--- src/rtl/cdb_arbiter_if.sv ---
// Handshake and broadcast bundle between the two result pipes, the ROB and
// the CDB arbiter. The arbiter uses the slave view; the environment
// (pipes, ROB, flush logic) uses the master view.
interface cdb_arbiter_if #(
  parameter int DATA_WIDTH = 32,
  parameter int TAG_BITS   = 1
);
  // ALU reservation-station pipe
  logic                  alu_valid;
  logic [TAG_BITS-1:0]   alu_tag;
  logic [DATA_WIDTH-1:0] alu_value;
  logic                  alu_ready;

  // Memory reservation-station pipe
  logic                  mem_valid;
  logic [TAG_BITS-1:0]   mem_tag;
  logic [DATA_WIDTH-1:0] mem_value;
  logic                  mem_ready;

  // ROB back-pressure and mispredict recovery
  logic                  cdb_stall;
  logic                  flush;

  // Registered broadcast
  logic                  cdb_valid;
  logic [TAG_BITS-1:0]   cdb_tag;
  logic [DATA_WIDTH-1:0] cdb_value;
  logic                  cdb_src;

  modport slave (
    input  alu_valid, alu_tag, alu_value,
    output alu_ready,
    input  mem_valid, mem_tag, mem_value,
    output mem_ready,
    input  cdb_stall, flush,
    output cdb_valid, cdb_tag, cdb_value, cdb_src
  );

  modport master (
    output alu_valid, alu_tag, alu_value,
    input  alu_ready,
    output mem_valid, mem_tag, mem_value,
    input  mem_ready,
    output cdb_stall, flush,
    input  cdb_valid, cdb_tag, cdb_value, cdb_src
  );
endinterface

--- src/rtl/cdb_arbiter.sv ---
// Common-data-bus arbiter: round-robin choice between the ALU and memory
// result pipes, one registered broadcast per cycle, ROB back-pressure,
// mispredict flush and a saturating contention counter.
module cdb_arbiter #(
  parameter int DATA_WIDTH = 32,
  parameter int TAG_BITS   = 1,
  parameter int CNT_WIDTH  = 16
) (
  input  logic                 clk,
  input  logic                 rst,
  cdb_arbiter_if.slave         bus,
  output logic [CNT_WIDTH-1:0] conflict_count
);

  // Which requester wins the next contended cycle.
  typedef enum logic {
    PREF_ALU = 1'b0,
    PREF_MEM = 1'b1
  } rr_e;

  localparam logic [CNT_WIDTH-1:0] CNT_MAX = {CNT_WIDTH{1'b1}};
  localparam logic [CNT_WIDTH-1:0] CNT_ONE = {{(CNT_WIDTH-1){1'b0}}, 1'b1};

  rr_e                   rr_ptr_reg;
  logic                  cdb_valid_reg;
  logic [TAG_BITS-1:0]   cdb_tag_reg;
  logic [DATA_WIDTH-1:0] cdb_value_reg;
  logic                  cdb_src_reg;
  logic [CNT_WIDTH-1:0]  conflict_count_reg;

  logic accept;
  logic both_valid;
  logic grant_alu;
  logic grant_mem;

  // Slot availability and round-robin grant; readies are forced low in reset
  // so nothing is consumed that the register would then drop.
  always_comb begin
    accept     = !rst && !bus.flush && (!cdb_valid_reg || !bus.cdb_stall);
    both_valid = bus.alu_valid && bus.mem_valid;
    grant_alu  = 1'b0;
    grant_mem  = 1'b0;
    if (accept) begin
      if (both_valid) begin
        if (rr_ptr_reg == PREF_ALU) grant_alu = 1'b1;
        else                        grant_mem = 1'b1;
      end else begin
        grant_alu = bus.alu_valid;
        grant_mem = bus.mem_valid;
      end
    end
  end

  assign bus.alu_ready  = grant_alu;
  assign bus.mem_ready  = grant_mem;
  assign bus.cdb_valid  = cdb_valid_reg;
  assign bus.cdb_tag    = cdb_tag_reg;
  assign bus.cdb_value  = cdb_value_reg;
  assign bus.cdb_src    = cdb_src_reg;
  assign conflict_count = conflict_count_reg;

  // Broadcast register and fairness pointer; flush only drops the valid bit,
  // a stalled broadcast holds everything.
  always_ff @(posedge clk) begin
    if (rst) begin
      rr_ptr_reg    <= PREF_ALU;
      cdb_valid_reg <= 1'b0;
      cdb_tag_reg   <= '0;
      cdb_value_reg <= '0;
      cdb_src_reg   <= 1'b0;
    end else if (bus.flush) begin
      cdb_valid_reg <= 1'b0;
    end else if (accept) begin
      if (grant_alu) begin
        cdb_valid_reg <= 1'b1;
        cdb_tag_reg   <= bus.alu_tag;
        cdb_value_reg <= bus.alu_value;
        cdb_src_reg   <= 1'b0;
        rr_ptr_reg    <= PREF_MEM;
      end else if (grant_mem) begin
        cdb_valid_reg <= 1'b1;
        cdb_tag_reg   <= bus.mem_tag;
        cdb_value_reg <= bus.mem_value;
        cdb_src_reg   <= 1'b1;
        rr_ptr_reg    <= PREF_ALU;
      end else begin
        cdb_valid_reg <= 1'b0;
      end
    end
  end

  // Count cycles where both pipes compete for an open slot, saturating.
  always_ff @(posedge clk) begin
    if (rst) begin
      conflict_count_reg <= '0;
    end else if (both_valid && accept && (conflict_count_reg != CNT_MAX)) begin
      conflict_count_reg <= conflict_count_reg + CNT_ONE;
    end
  end

endmodule

--- src/flat_wrapper.sv ---
// flat-port wrapper written by rule: the top's interface ports become plain ports
module cdb_arbiter_flat 
#(
  parameter int DATA_WIDTH = 32,
  parameter int TAG_BITS   = 1,
  parameter int CNT_WIDTH  = 16
)
  (clk, rst, conflict_count, bus_alu_valid, bus_alu_tag, bus_alu_value, bus_alu_ready, bus_mem_valid, bus_mem_tag, bus_mem_value, bus_mem_ready, bus_cdb_stall, bus_flush, bus_cdb_valid, bus_cdb_tag, bus_cdb_value, bus_cdb_src);
  cdb_arbiter_if #(.DATA_WIDTH(DATA_WIDTH), .TAG_BITS(TAG_BITS)) bus_i ();
  input  logic clk;
  input  logic rst;
  output logic [CNT_WIDTH-1:0] conflict_count;
  input wire logic [$bits(bus_i.alu_valid)-1:0] bus_alu_valid;
  input wire logic [$bits(bus_i.alu_tag)-1:0] bus_alu_tag;
  input wire logic [$bits(bus_i.alu_value)-1:0] bus_alu_value;
  output wire logic [$bits(bus_i.alu_ready)-1:0] bus_alu_ready;
  input wire logic [$bits(bus_i.mem_valid)-1:0] bus_mem_valid;
  input wire logic [$bits(bus_i.mem_tag)-1:0] bus_mem_tag;
  input wire logic [$bits(bus_i.mem_value)-1:0] bus_mem_value;
  output wire logic [$bits(bus_i.mem_ready)-1:0] bus_mem_ready;
  input wire logic [$bits(bus_i.cdb_stall)-1:0] bus_cdb_stall;
  input wire logic [$bits(bus_i.flush)-1:0] bus_flush;
  output wire logic [$bits(bus_i.cdb_valid)-1:0] bus_cdb_valid;
  output wire logic [$bits(bus_i.cdb_tag)-1:0] bus_cdb_tag;
  output wire logic [$bits(bus_i.cdb_value)-1:0] bus_cdb_value;
  output wire logic [$bits(bus_i.cdb_src)-1:0] bus_cdb_src;
  assign bus_i.alu_valid = bus_alu_valid;
  assign bus_i.alu_tag = bus_alu_tag;
  assign bus_i.alu_value = bus_alu_value;
  assign bus_alu_ready = bus_i.alu_ready;
  assign bus_i.mem_valid = bus_mem_valid;
  assign bus_i.mem_tag = bus_mem_tag;
  assign bus_i.mem_value = bus_mem_value;
  assign bus_mem_ready = bus_i.mem_ready;
  assign bus_i.cdb_stall = bus_cdb_stall;
  assign bus_i.flush = bus_flush;
  assign bus_cdb_valid = bus_i.cdb_valid;
  assign bus_cdb_tag = bus_i.cdb_tag;
  assign bus_cdb_value = bus_i.cdb_value;
  assign bus_cdb_src = bus_i.cdb_src;
  cdb_arbiter #(.DATA_WIDTH(DATA_WIDTH), .TAG_BITS(TAG_BITS), .CNT_WIDTH(CNT_WIDTH)) u_core (.clk(clk), .rst(rst), .bus(bus_i), .conflict_count(conflict_count));
endmodule
--- config.mk ---
export PLATFORM = ihp-sg13g2
export DESIGN_NAME = cdb_arbiter_flat
export DESIGN_NICKNAME = d
export VERILOG_FILES = /design/src/rtl/cdb_arbiter_if.sv /design/src/rtl/cdb_arbiter.sv /design/src/flat_wrapper.sv
export SDC_FILE = /design/constraint.sdc
export NUM_CORES = 1
export LEC_CHECK = 0
export ABC_CLOCK_PERIOD_IN_PS = 1220
export BUFFER_PORTS_ARGS = -buffer_cell sg13g2_buf_4
export CELL_PAD_IN_SITES_DETAIL_PLACEMENT = 1
export CELL_PAD_IN_SITES_GLOBAL_PLACEMENT = 2
export CORE_MARGIN = 20
export CORE_UTILIZATION = 30
export CTS_CLUSTER_DIAMETER = 80
export CTS_CLUSTER_SIZE = 8
export DETAILED_ROUTE_END_ITERATION = 8
export PLACE_DENSITY_LB_ADDON = 0.1
export REMOVE_ABC_BUFFERS = 1
export SLEW_MARGIN = 5
export SYNTH_ARGS = -nofsm -noshare
export SYNTH_HDL_FRONTEND = slang
export SYNTH_SLANG_ARGS = --single-unit
export TNS_END_PERCENT = 50
--- constraint.sdc ---
create_clock -name clk -period 1.22 [get_ports clk]
set_input_delay 0.244 -clock clk [delete_from_list [all_inputs] [get_ports clk]]
set_output_delay 0.244 -clock clk [all_outputs]
set_load 0.05 [all_outputs]
Yosys cells after proc, flatten, opt, wreduce, memory -nomap -nowiden
Cells that the tools add are included.
{ "word_totals": {"regBits": 52, "in_bits": 72, "out_inout_bits": 53} }
{ "op_classes": {"mux": 16, "n_addsub": 1, "n_reduce_logical": 13, "bitwise": 1, "n_eq_ne": 1} }
{ "op_table": {"columns": ["op", "count"], "rows": [
  ["32-bit two-way mux", 2],
  ["16-bit by 1-bit adder with 16-bit output, second input constant", 1],
  ["16-bit inequality test, second input constant", 1],
  ["1-bit two-way mux", 14],
  ["1-bit logical AND", 5],
  ["1-bit logical NOT", 4],
  ["3-bit AND reduction", 1],
  ["2-bit nonzero test", 1],
  ["2-bit OR reduction", 1],
  ["1-bit logical OR", 1],
  ["1-bit inverter", 1]
]} }

Logic depth before layout (Yosys ltp)
Gate-level depths: netlist of run 1.
{ "logic_depth": {"word_depth": 6, "depth_mapped": 7} }

Least setup slack after synthesis of run 1
No wires, ideal clock.
{ "synth_path": {"kind": "flip-flop to flip-flop", "start": "reg u_core.conflict_count_reg[1] (netlist: u_core.conflict_count[1])", "end": "reg u_core.conflict_count_reg[12] (netlist: u_core.conflict_count[12])", "setup_ns": 0.118, "required_time_ns": 1.102, "arrival_time_ns": 1.090, "slack_ns": 0.012, "stages_incl_launch_ff": 5, "path_buffers": 0, "cell_sequence": "dfrbpq_1 nand3_1 nor3_2 nand4_1 mux2_1"} }
{ "synth_between": {"elab_chain_len": 2} }
{ "synth_rtl": {"columns": ["item", "line_no", "text"], "rows": [
  ["from (decl)", "cdb_arbiter.sv:29", "logic [CNT_WIDTH-1:0] conflict_count_reg;"],
  ["from (signal assigned)", "cdb_arbiter.sv:97", "conflict_count_reg <= conflict_count_reg + CNT_ONE;"],
  ["parallel branches: the longest is 2 deep, another holds 16-bit by 1-bit adder with 16-bit output", null, null]
]} }
Several ways; the timed one is not identified.
A chain may end at the register's enable or synchronous reset.

Worst setup path in the final report of run 1
{ "layout_path": {"start": "reg u_core.cdb_valid_reg (netlist: u_core.bus.cdb_valid)", "end": "out bus_alu_ready"} }
{ "layout_between": {"elab_chain_len": 4} }
{ "layout_rtl": {"columns": ["item", "line_no", "text"], "rows": [
  ["from (decl)", "cdb_arbiter.sv:25", "logic cdb_valid_reg;"],
  ["from (signal assigned)", "cdb_arbiter.sv:67", "cdb_valid_reg <= 1'b0;"],
  ["from (signal assigned)", "cdb_arbiter.sv:72", "cdb_valid_reg <= 1'b0;"],
  ["from (signal assigned)", "cdb_arbiter.sv:75", "cdb_valid_reg <= 1'b1;"],
  ["1-bit logical NOT", "cdb_arbiter.sv:39", "accept = !rst && !bus.flush && (!cdb_valid_reg || !bus.cdb_stall);"],
  ["1-bit logical OR", "cdb_arbiter.sv:39", null],
  ["1-bit logical AND", "cdb_arbiter.sv:39", null],
  ["1-bit two-way mux", "cdb_arbiter.sv:43", "if (accept) begin"],
  ["to (decl)", "flat_wrapper.sv:16", "output wire logic [$bits(bus_i.alu_ready)-1:0] bus_alu_ready;"]
]} }
No other way between the ends.

==> impl_metrics.toml, run 1 <==
[outcome]
status = "complete, no violations"

[global_routing]
antenna_found_initial = 0
grt_max_degree = 9
grt_use_total_pct = 6.81
gr-total-overflow = 0
grt_pass1_vias = 3009
grt_pass1_wl_microns = 21300

[routing]
via_per_inst = 5.19
drtIter0Drc = 91
drt-total-wl_microns = 13700
drc = 0
drt-pass1-iter-count = 4
ant_nets = 0
wl_per_cell_microns = 26.7
routed-via-count = 2657

[cells_and_area]
area_growth_syn_to_layout_pct = 56.3
drive_gt1_share_pct = 31.6
fin_nets = 582
n_antenna_cell = 0
largest_reg_flops = 32
layout_common_cells = "137 x buf_4, 52 x tiehi, 51 x dfrbpq_1"
fin_area_sq_um = 7440
final_common_cell = "buf_4"

[synthesis]
ys_types = 31
yosysSeqAreaShare_pct = 53.5
syn_area_per_cell_sq_um = 16.5
synth_area_leaders = "dfrbpq_1 54%, a221oi_1 5.2%, inv_1 5.0%, a22oi_1 4.8%, a21oi_1 4.8%"
synth_top_area_share_pct = 53.5
yosys_most_used_dff = "dfrbpq_1"
synth_area_sq_um = 4760
syn_inst = 288
synth_top_cell_by_area = "dfrbpq_1"
yosys_warnings = 1
ys_ff_latch = 52

[placed_design]
hpwl_microns = 11700
place_congestion = 0.566
portBuffers = 124
place_area_sq_um = 7240

[clock_tree]
clk_pin_slew_worst_paths_ns = 0.05
clockBufferDepth = 2
root_buffer = "buf_4"
cts-buffers-inserted = 9
cts_sinks = 52
clk_latency_ns = 0.23
hold_buffers = 0
cts_tree = "built"
htree_levels = 3

[power_and_ir_drop]
p_per_area_nw_per_um2 = 491
p_total_mw = 3.65
p_leak_nw = 488
peakVddDrop_uv = 8060

[worst_hold_path]
hold_depth = 3
hold_class = "input pin to flop"

[timing]
tightest_slew_ns = 0.256
rsz0062_at_grt = "true"
slew_violations = 0
setup_tns_ns = 0
finalCritPeriodShare_pct = 94.2
finalSetupViolCount = 0
skew_ns = 0.00734
hold_viol = 0
drv_fanout = 0
clock.fmax_ghz = 0.870
relSlewSlack_pct = 89.8
finalCriticalPeriod_ns = 1.15

[worst_setup_path]
cp-end-kind = "output port"
startpoint_type = "flop"
critical_path.max_fanout = 8
required_ns = 0.98
reg2reg_depth = 5
crit_arrival_ns = 0.91
crit_type = "flop to output port"

[die]
n_tap_cell = 0
chipHeight_microns = 166
die_w_microns = 166
start_util_pct = 31.3
die-area_sq_um = 27500
rows = 32
coreArea_sq_um = 15200
io_pins = 125

[run]
drv_cap = 0
==> cell families after synthesis <==
family                 after synthesis  share of synthesized area, %
muxes                                2                         0.763
DFF                                 52                          53.5
AOI/OAI and AO/OA                   86                          19.1
other                                1                         0.153
and+or+nand+nor                     85                          17.0
buffers and inverters               62                          9.38
==> through the flow <==
step | util (%) | std cells | hold slack (ns) | worst slack [ns]
finish | 48.9 | 512 | 0.194 | 0.0705
global route | 48.9 | 512 | 0.181 | -0.000942
CTS | 48.7 | 511 | 0.179 | 0.00852
detailed placement | 47.6 | 497 | 0.293 | -0.0429
global placement | 47.6 | 497 | 0.292 | 0.0327
floorplan | - | 322 | 0.293 | -0.398
==> routing by layer <==
| layer | track usage, % | vias up | wire (microns) |
|---|---|---|---|
| Metal1 | - | 1452 | - |
| Metal4 | 0 | 0 | 107 |
| Metal5 | 0 | - | 0 |
| Metal3 | 11.1 | 24 | 6230 |
| Metal2 | 16.7 | 1181 | 7320 |
==> power breakdown <==
part           internal [mW]  total, mW  switching, mW
sequential              2.40       2.43         0.0295
clock                  0.283      0.663          0.380
combinational          0.255      0.557          0.302
total                   2.94       3.65          0.711
==> Yosys cell counts, types with 8 or more instances <==
cell type and number:
nor2_1 8, a21oi_1 25, and2_1 8, inv_1 44, o21ai_1 23, nor3_1 8, a221oi_1 17, nand2_1 17
nand4_1 8, a22oi_1 21, dfrbpq_1 52, nand3_1 13
==> final timing paths <==
path | start | endpoint | slack (ns)
min reg2reg | u_core.bus.cdb_value[25] | u_core.bus.cdb_value[25] | 0.30
max | u_core.bus.cdb_valid | bus_alu_ready | 0.07
max reg2reg | u_core.conflict_count[7] | u_core.conflict_count[14] | 0.11
min | bus_alu_value[18] | u_core.bus.cdb_value[18] | 0.19
==> area by class of cell <==
cell class	instances	area, sq um
timing repair buffer	177	2340
inverter	45	250
clock inverter	4	21.8
fill	1074	7770
sequential	52	2550
tie	52	377
clock buffer	9	131
multi-input combinational	173	1770
==> repair_timing <==
item / in CTS / in global routing
endpoints found under the setup margin: 2 / 6
setup buffers: 1 / 1
resized for setup: 1 / 4
pin swaps: 1 / 1
==> critical path: stages (launching register included) <==
cell	delay [ns]
dfrbpq_1	0.19
nand2_2	0.06
and4_2	0.19
buf_8	0.10
buf_4	0.13
Note: power is estimated with default switching activity, not from simulation.
==> run 2: changes to the inputs <==
Settings changed: ABC_AREA from default to 1, CORE_ASPECT_RATIO from default to 1.2.
==> run 2 against run 1 <==
Effect of this change:
- the flow now finishes with violations (setup timing)
- largest power group unchanged
- count of clock-buffer cells in the layout unchanged
- sequential share of layout area down 1.3 points
- utilization up 2.1 points
==> impl_metrics.toml, run 2 <==
[worst_setup_path]
crit_arrival_ns = 1.67
required_ns = 1.34
critical_path.max_fanout = 6
crit_type = "flop to flop"
startpoint_type = "flop"
cp-end-kind = "flop"

[cells_and_area]
layout_common_cells = "136 x buf_4, 58 x buf_1, 55 x a21oi_1"
n_antenna_cell = 0
area_growth_syn_to_layout_pct = 61.9
drive_gt1_share_pct = 35.8
stdcell_count = 545
final_common_cell = "buf_4"
fin_nets = 615
largest_reg_flops = 32

[die]
n_tap_cell = 0
rows = 35
coreArea_sq_um = 15200
die-area_sq_um = 27700
chipHeight_microns = 178
io_pins = 125
start_util_pct = 31.5
die_w_microns = 155

[timing]
finalSetupViolCount = 16
relSlewSlack_pct = 92.6
slew_violations = 0
hold_viol = 0
tightest_slew_ns = 0.185
rsz0062_at_grt = "true"
finalCritPeriodShare_pct = 127
setup_ws_ns = -0.327
clock.fmax_ghz = 0.646
finalCriticalPeriod_ns = 1.55
setup_tns_ns = -4.64
holdWs_ns = 0.219
skew_ns = 0.00789
drv_fanout = 0

[synthesis]
syn_inst = 298
yosys_most_used_dff = "dfrbpq_1"
synth_top_cell_by_area = "dfrbpq_1"
synth_area_sq_um = 4780
synth_top_area_share_pct = 53.3
ys_ff_latch = 52
yosysSeqAreaShare_pct = 53.3
ys_types = 24
yosys.cell_count.top_type = "a21oi_1"
yosys_warnings = 1
syn_area_per_cell_sq_um = 16.0
synth_area_leaders = "dfrbpq_1 53%, a21oi_1 11%, nand2_1 6.4%, a22oi_1 4.8%, nand3_1 3.4%"
synthTopCellsByCount = "58 x a21oi_1, 52 x dfrbpq_1, 42 x nand2_1"

[global_routing]
grt_pass1_vias = 2959
grt_max_degree = 9
grt_use_total_pct = 6.70
grt_pass1_wl_microns = 20300
gr-total-overflow = 0
antenna_found_initial = 0

[routing]
routed-via-count = 2633
via_per_inst = 4.83
wl_per_cell_microns = 24.8
ant_nets = 0
drt-pass1-iter-count = 4
drc = 0
drtIter0Drc = 57
drt-total-wl_microns = 13500

[power_and_ir_drop]
sequentialPowerShare_pct = 66.4
p_comb_share_pct = 15.3
p_clk_share_pct = 18.3
p_per_area_nw_per_um2 = 469
p_leak_nw = 463
peakVddDrop_uv = 5610
switchingPower_uw = 698
power.internal_mw = 2.93
swShare_pct = 19.2

[clock_tree]
cts_tree = "built"
clk_pin_slew_worst_paths_ns = 0.06
hold_buffers = 0
clk_latency_ns = 0.24
root_buffer = "buf_4"
clockBufferDepth = 2
cts-buffers-inserted = 9
htree_levels = 3
cts_sinks = 52

[worst_hold_path]
hold_class = "input pin to flop"

[placed_design]
dp_cells = 521
place_ws_ns = -0.286
place_congestion = 0.554
hpwl_microns = 11300
portBuffers = 124

[outcome]
violations = "setup timing"
status = "finished with violations"

[run]
drv_cap = 0
[run 2: final timing paths]
kind | startpoint | to | slack, ns | cells after the start
worst max register to register | u_core.conflict_count[3] | u_core.conflict_count[12] | -0.33 | 12
worst min register to register | u_core.bus.cdb_value[29] | u_core.bus.cdb_value[29] | 0.31 | 2
worst max-delay path | u_core.conflict_count[3] | u_core.conflict_count[12] | -0.33 | 12
worst min-delay path | bus_mem_tag | u_core.bus.cdb_tag | 0.22 | 3
[run 2: what timing repair did]
item / in CTS / in global routing
setup buffers: 6 / 7
resized for setup: 12 / 20
pin swaps: 2 / 6
setup endpoints to repair: 18 / 50
[run 2: power by group through the flow]
stage	Combinational, mW	Sequential (mW)	Clock (mW)
6_report	0.555	2.41	0.663
4_1_cts	0.553	2.41	0.702
5_1_grt	0.599	2.41	0.766
2_1_floorplan	0.130	2.55	0
3_3_place_gp	0.536	2.44	0
3_5_place_dp	0.544	2.45	0
[run 2: final cells by class]
cell class	count	area, sq um
repair buffers	201	2530
clock inverters	4	21.8
fillers	1083	7440
multi-input cells	210	2020
tie cells	52	377
inverters	17	105
clock buffers	9	131
flip-flops and latches	52	2550
[run 2: routing by layer]
metal | wire length (microns) | vias to the layer above | share of wire [%] | GRT usage (%)
Metal5 | 0 | - | 0 | 0
Metal4 | 46 | 0 | 0.34 | 0
Metal3 | 5300 | 12 | 39 | 9.43
Metal1 | - | 1503 | - | -
Metal2 | 8170 | 1118 | 60 | 18.5
[run 2: per-stage QoR]
stage	util (%)	total power, mW	cell area (sq um)
2_1_floorplan	-	2.68	4980
3_3_place_gp	48.3	2.98	7330
3_5_place_dp	48.3	2.99	7330
4_1_cts	50.1	3.67	7610
5_1_grt	51.0	3.78	7740
6_report	51.0	3.63	7740
[run 2: logic make-up (layout without fill, tap and decap cells)]
group	count (synthesis)	count (layout)	share of synthesized area, %
AND/OR/NAND/NOR	109	109	20.1
AO/OA/AOI/OAI	93	93	18.4
flip-flops	52	52	53.3
buffers and inverters	35	231	5.62
XOR/XNOR	8	8	2.43
other	1	52	0.152
[run 2: worst max-delay path: stages (launching register included)]
cell	delay, ns
dfrbpq_1	0.19
inv_1	0.05
nor3_2	0.10
nand4_1	0.15
nor3_2	0.11
nand4_1	0.20
nor3_2	0.12
nand3_1	0.12
buf_4	0.12
nand2_2	0.07
buf_1	0.09
nand2_2	0.05
a21oi_2	0.06
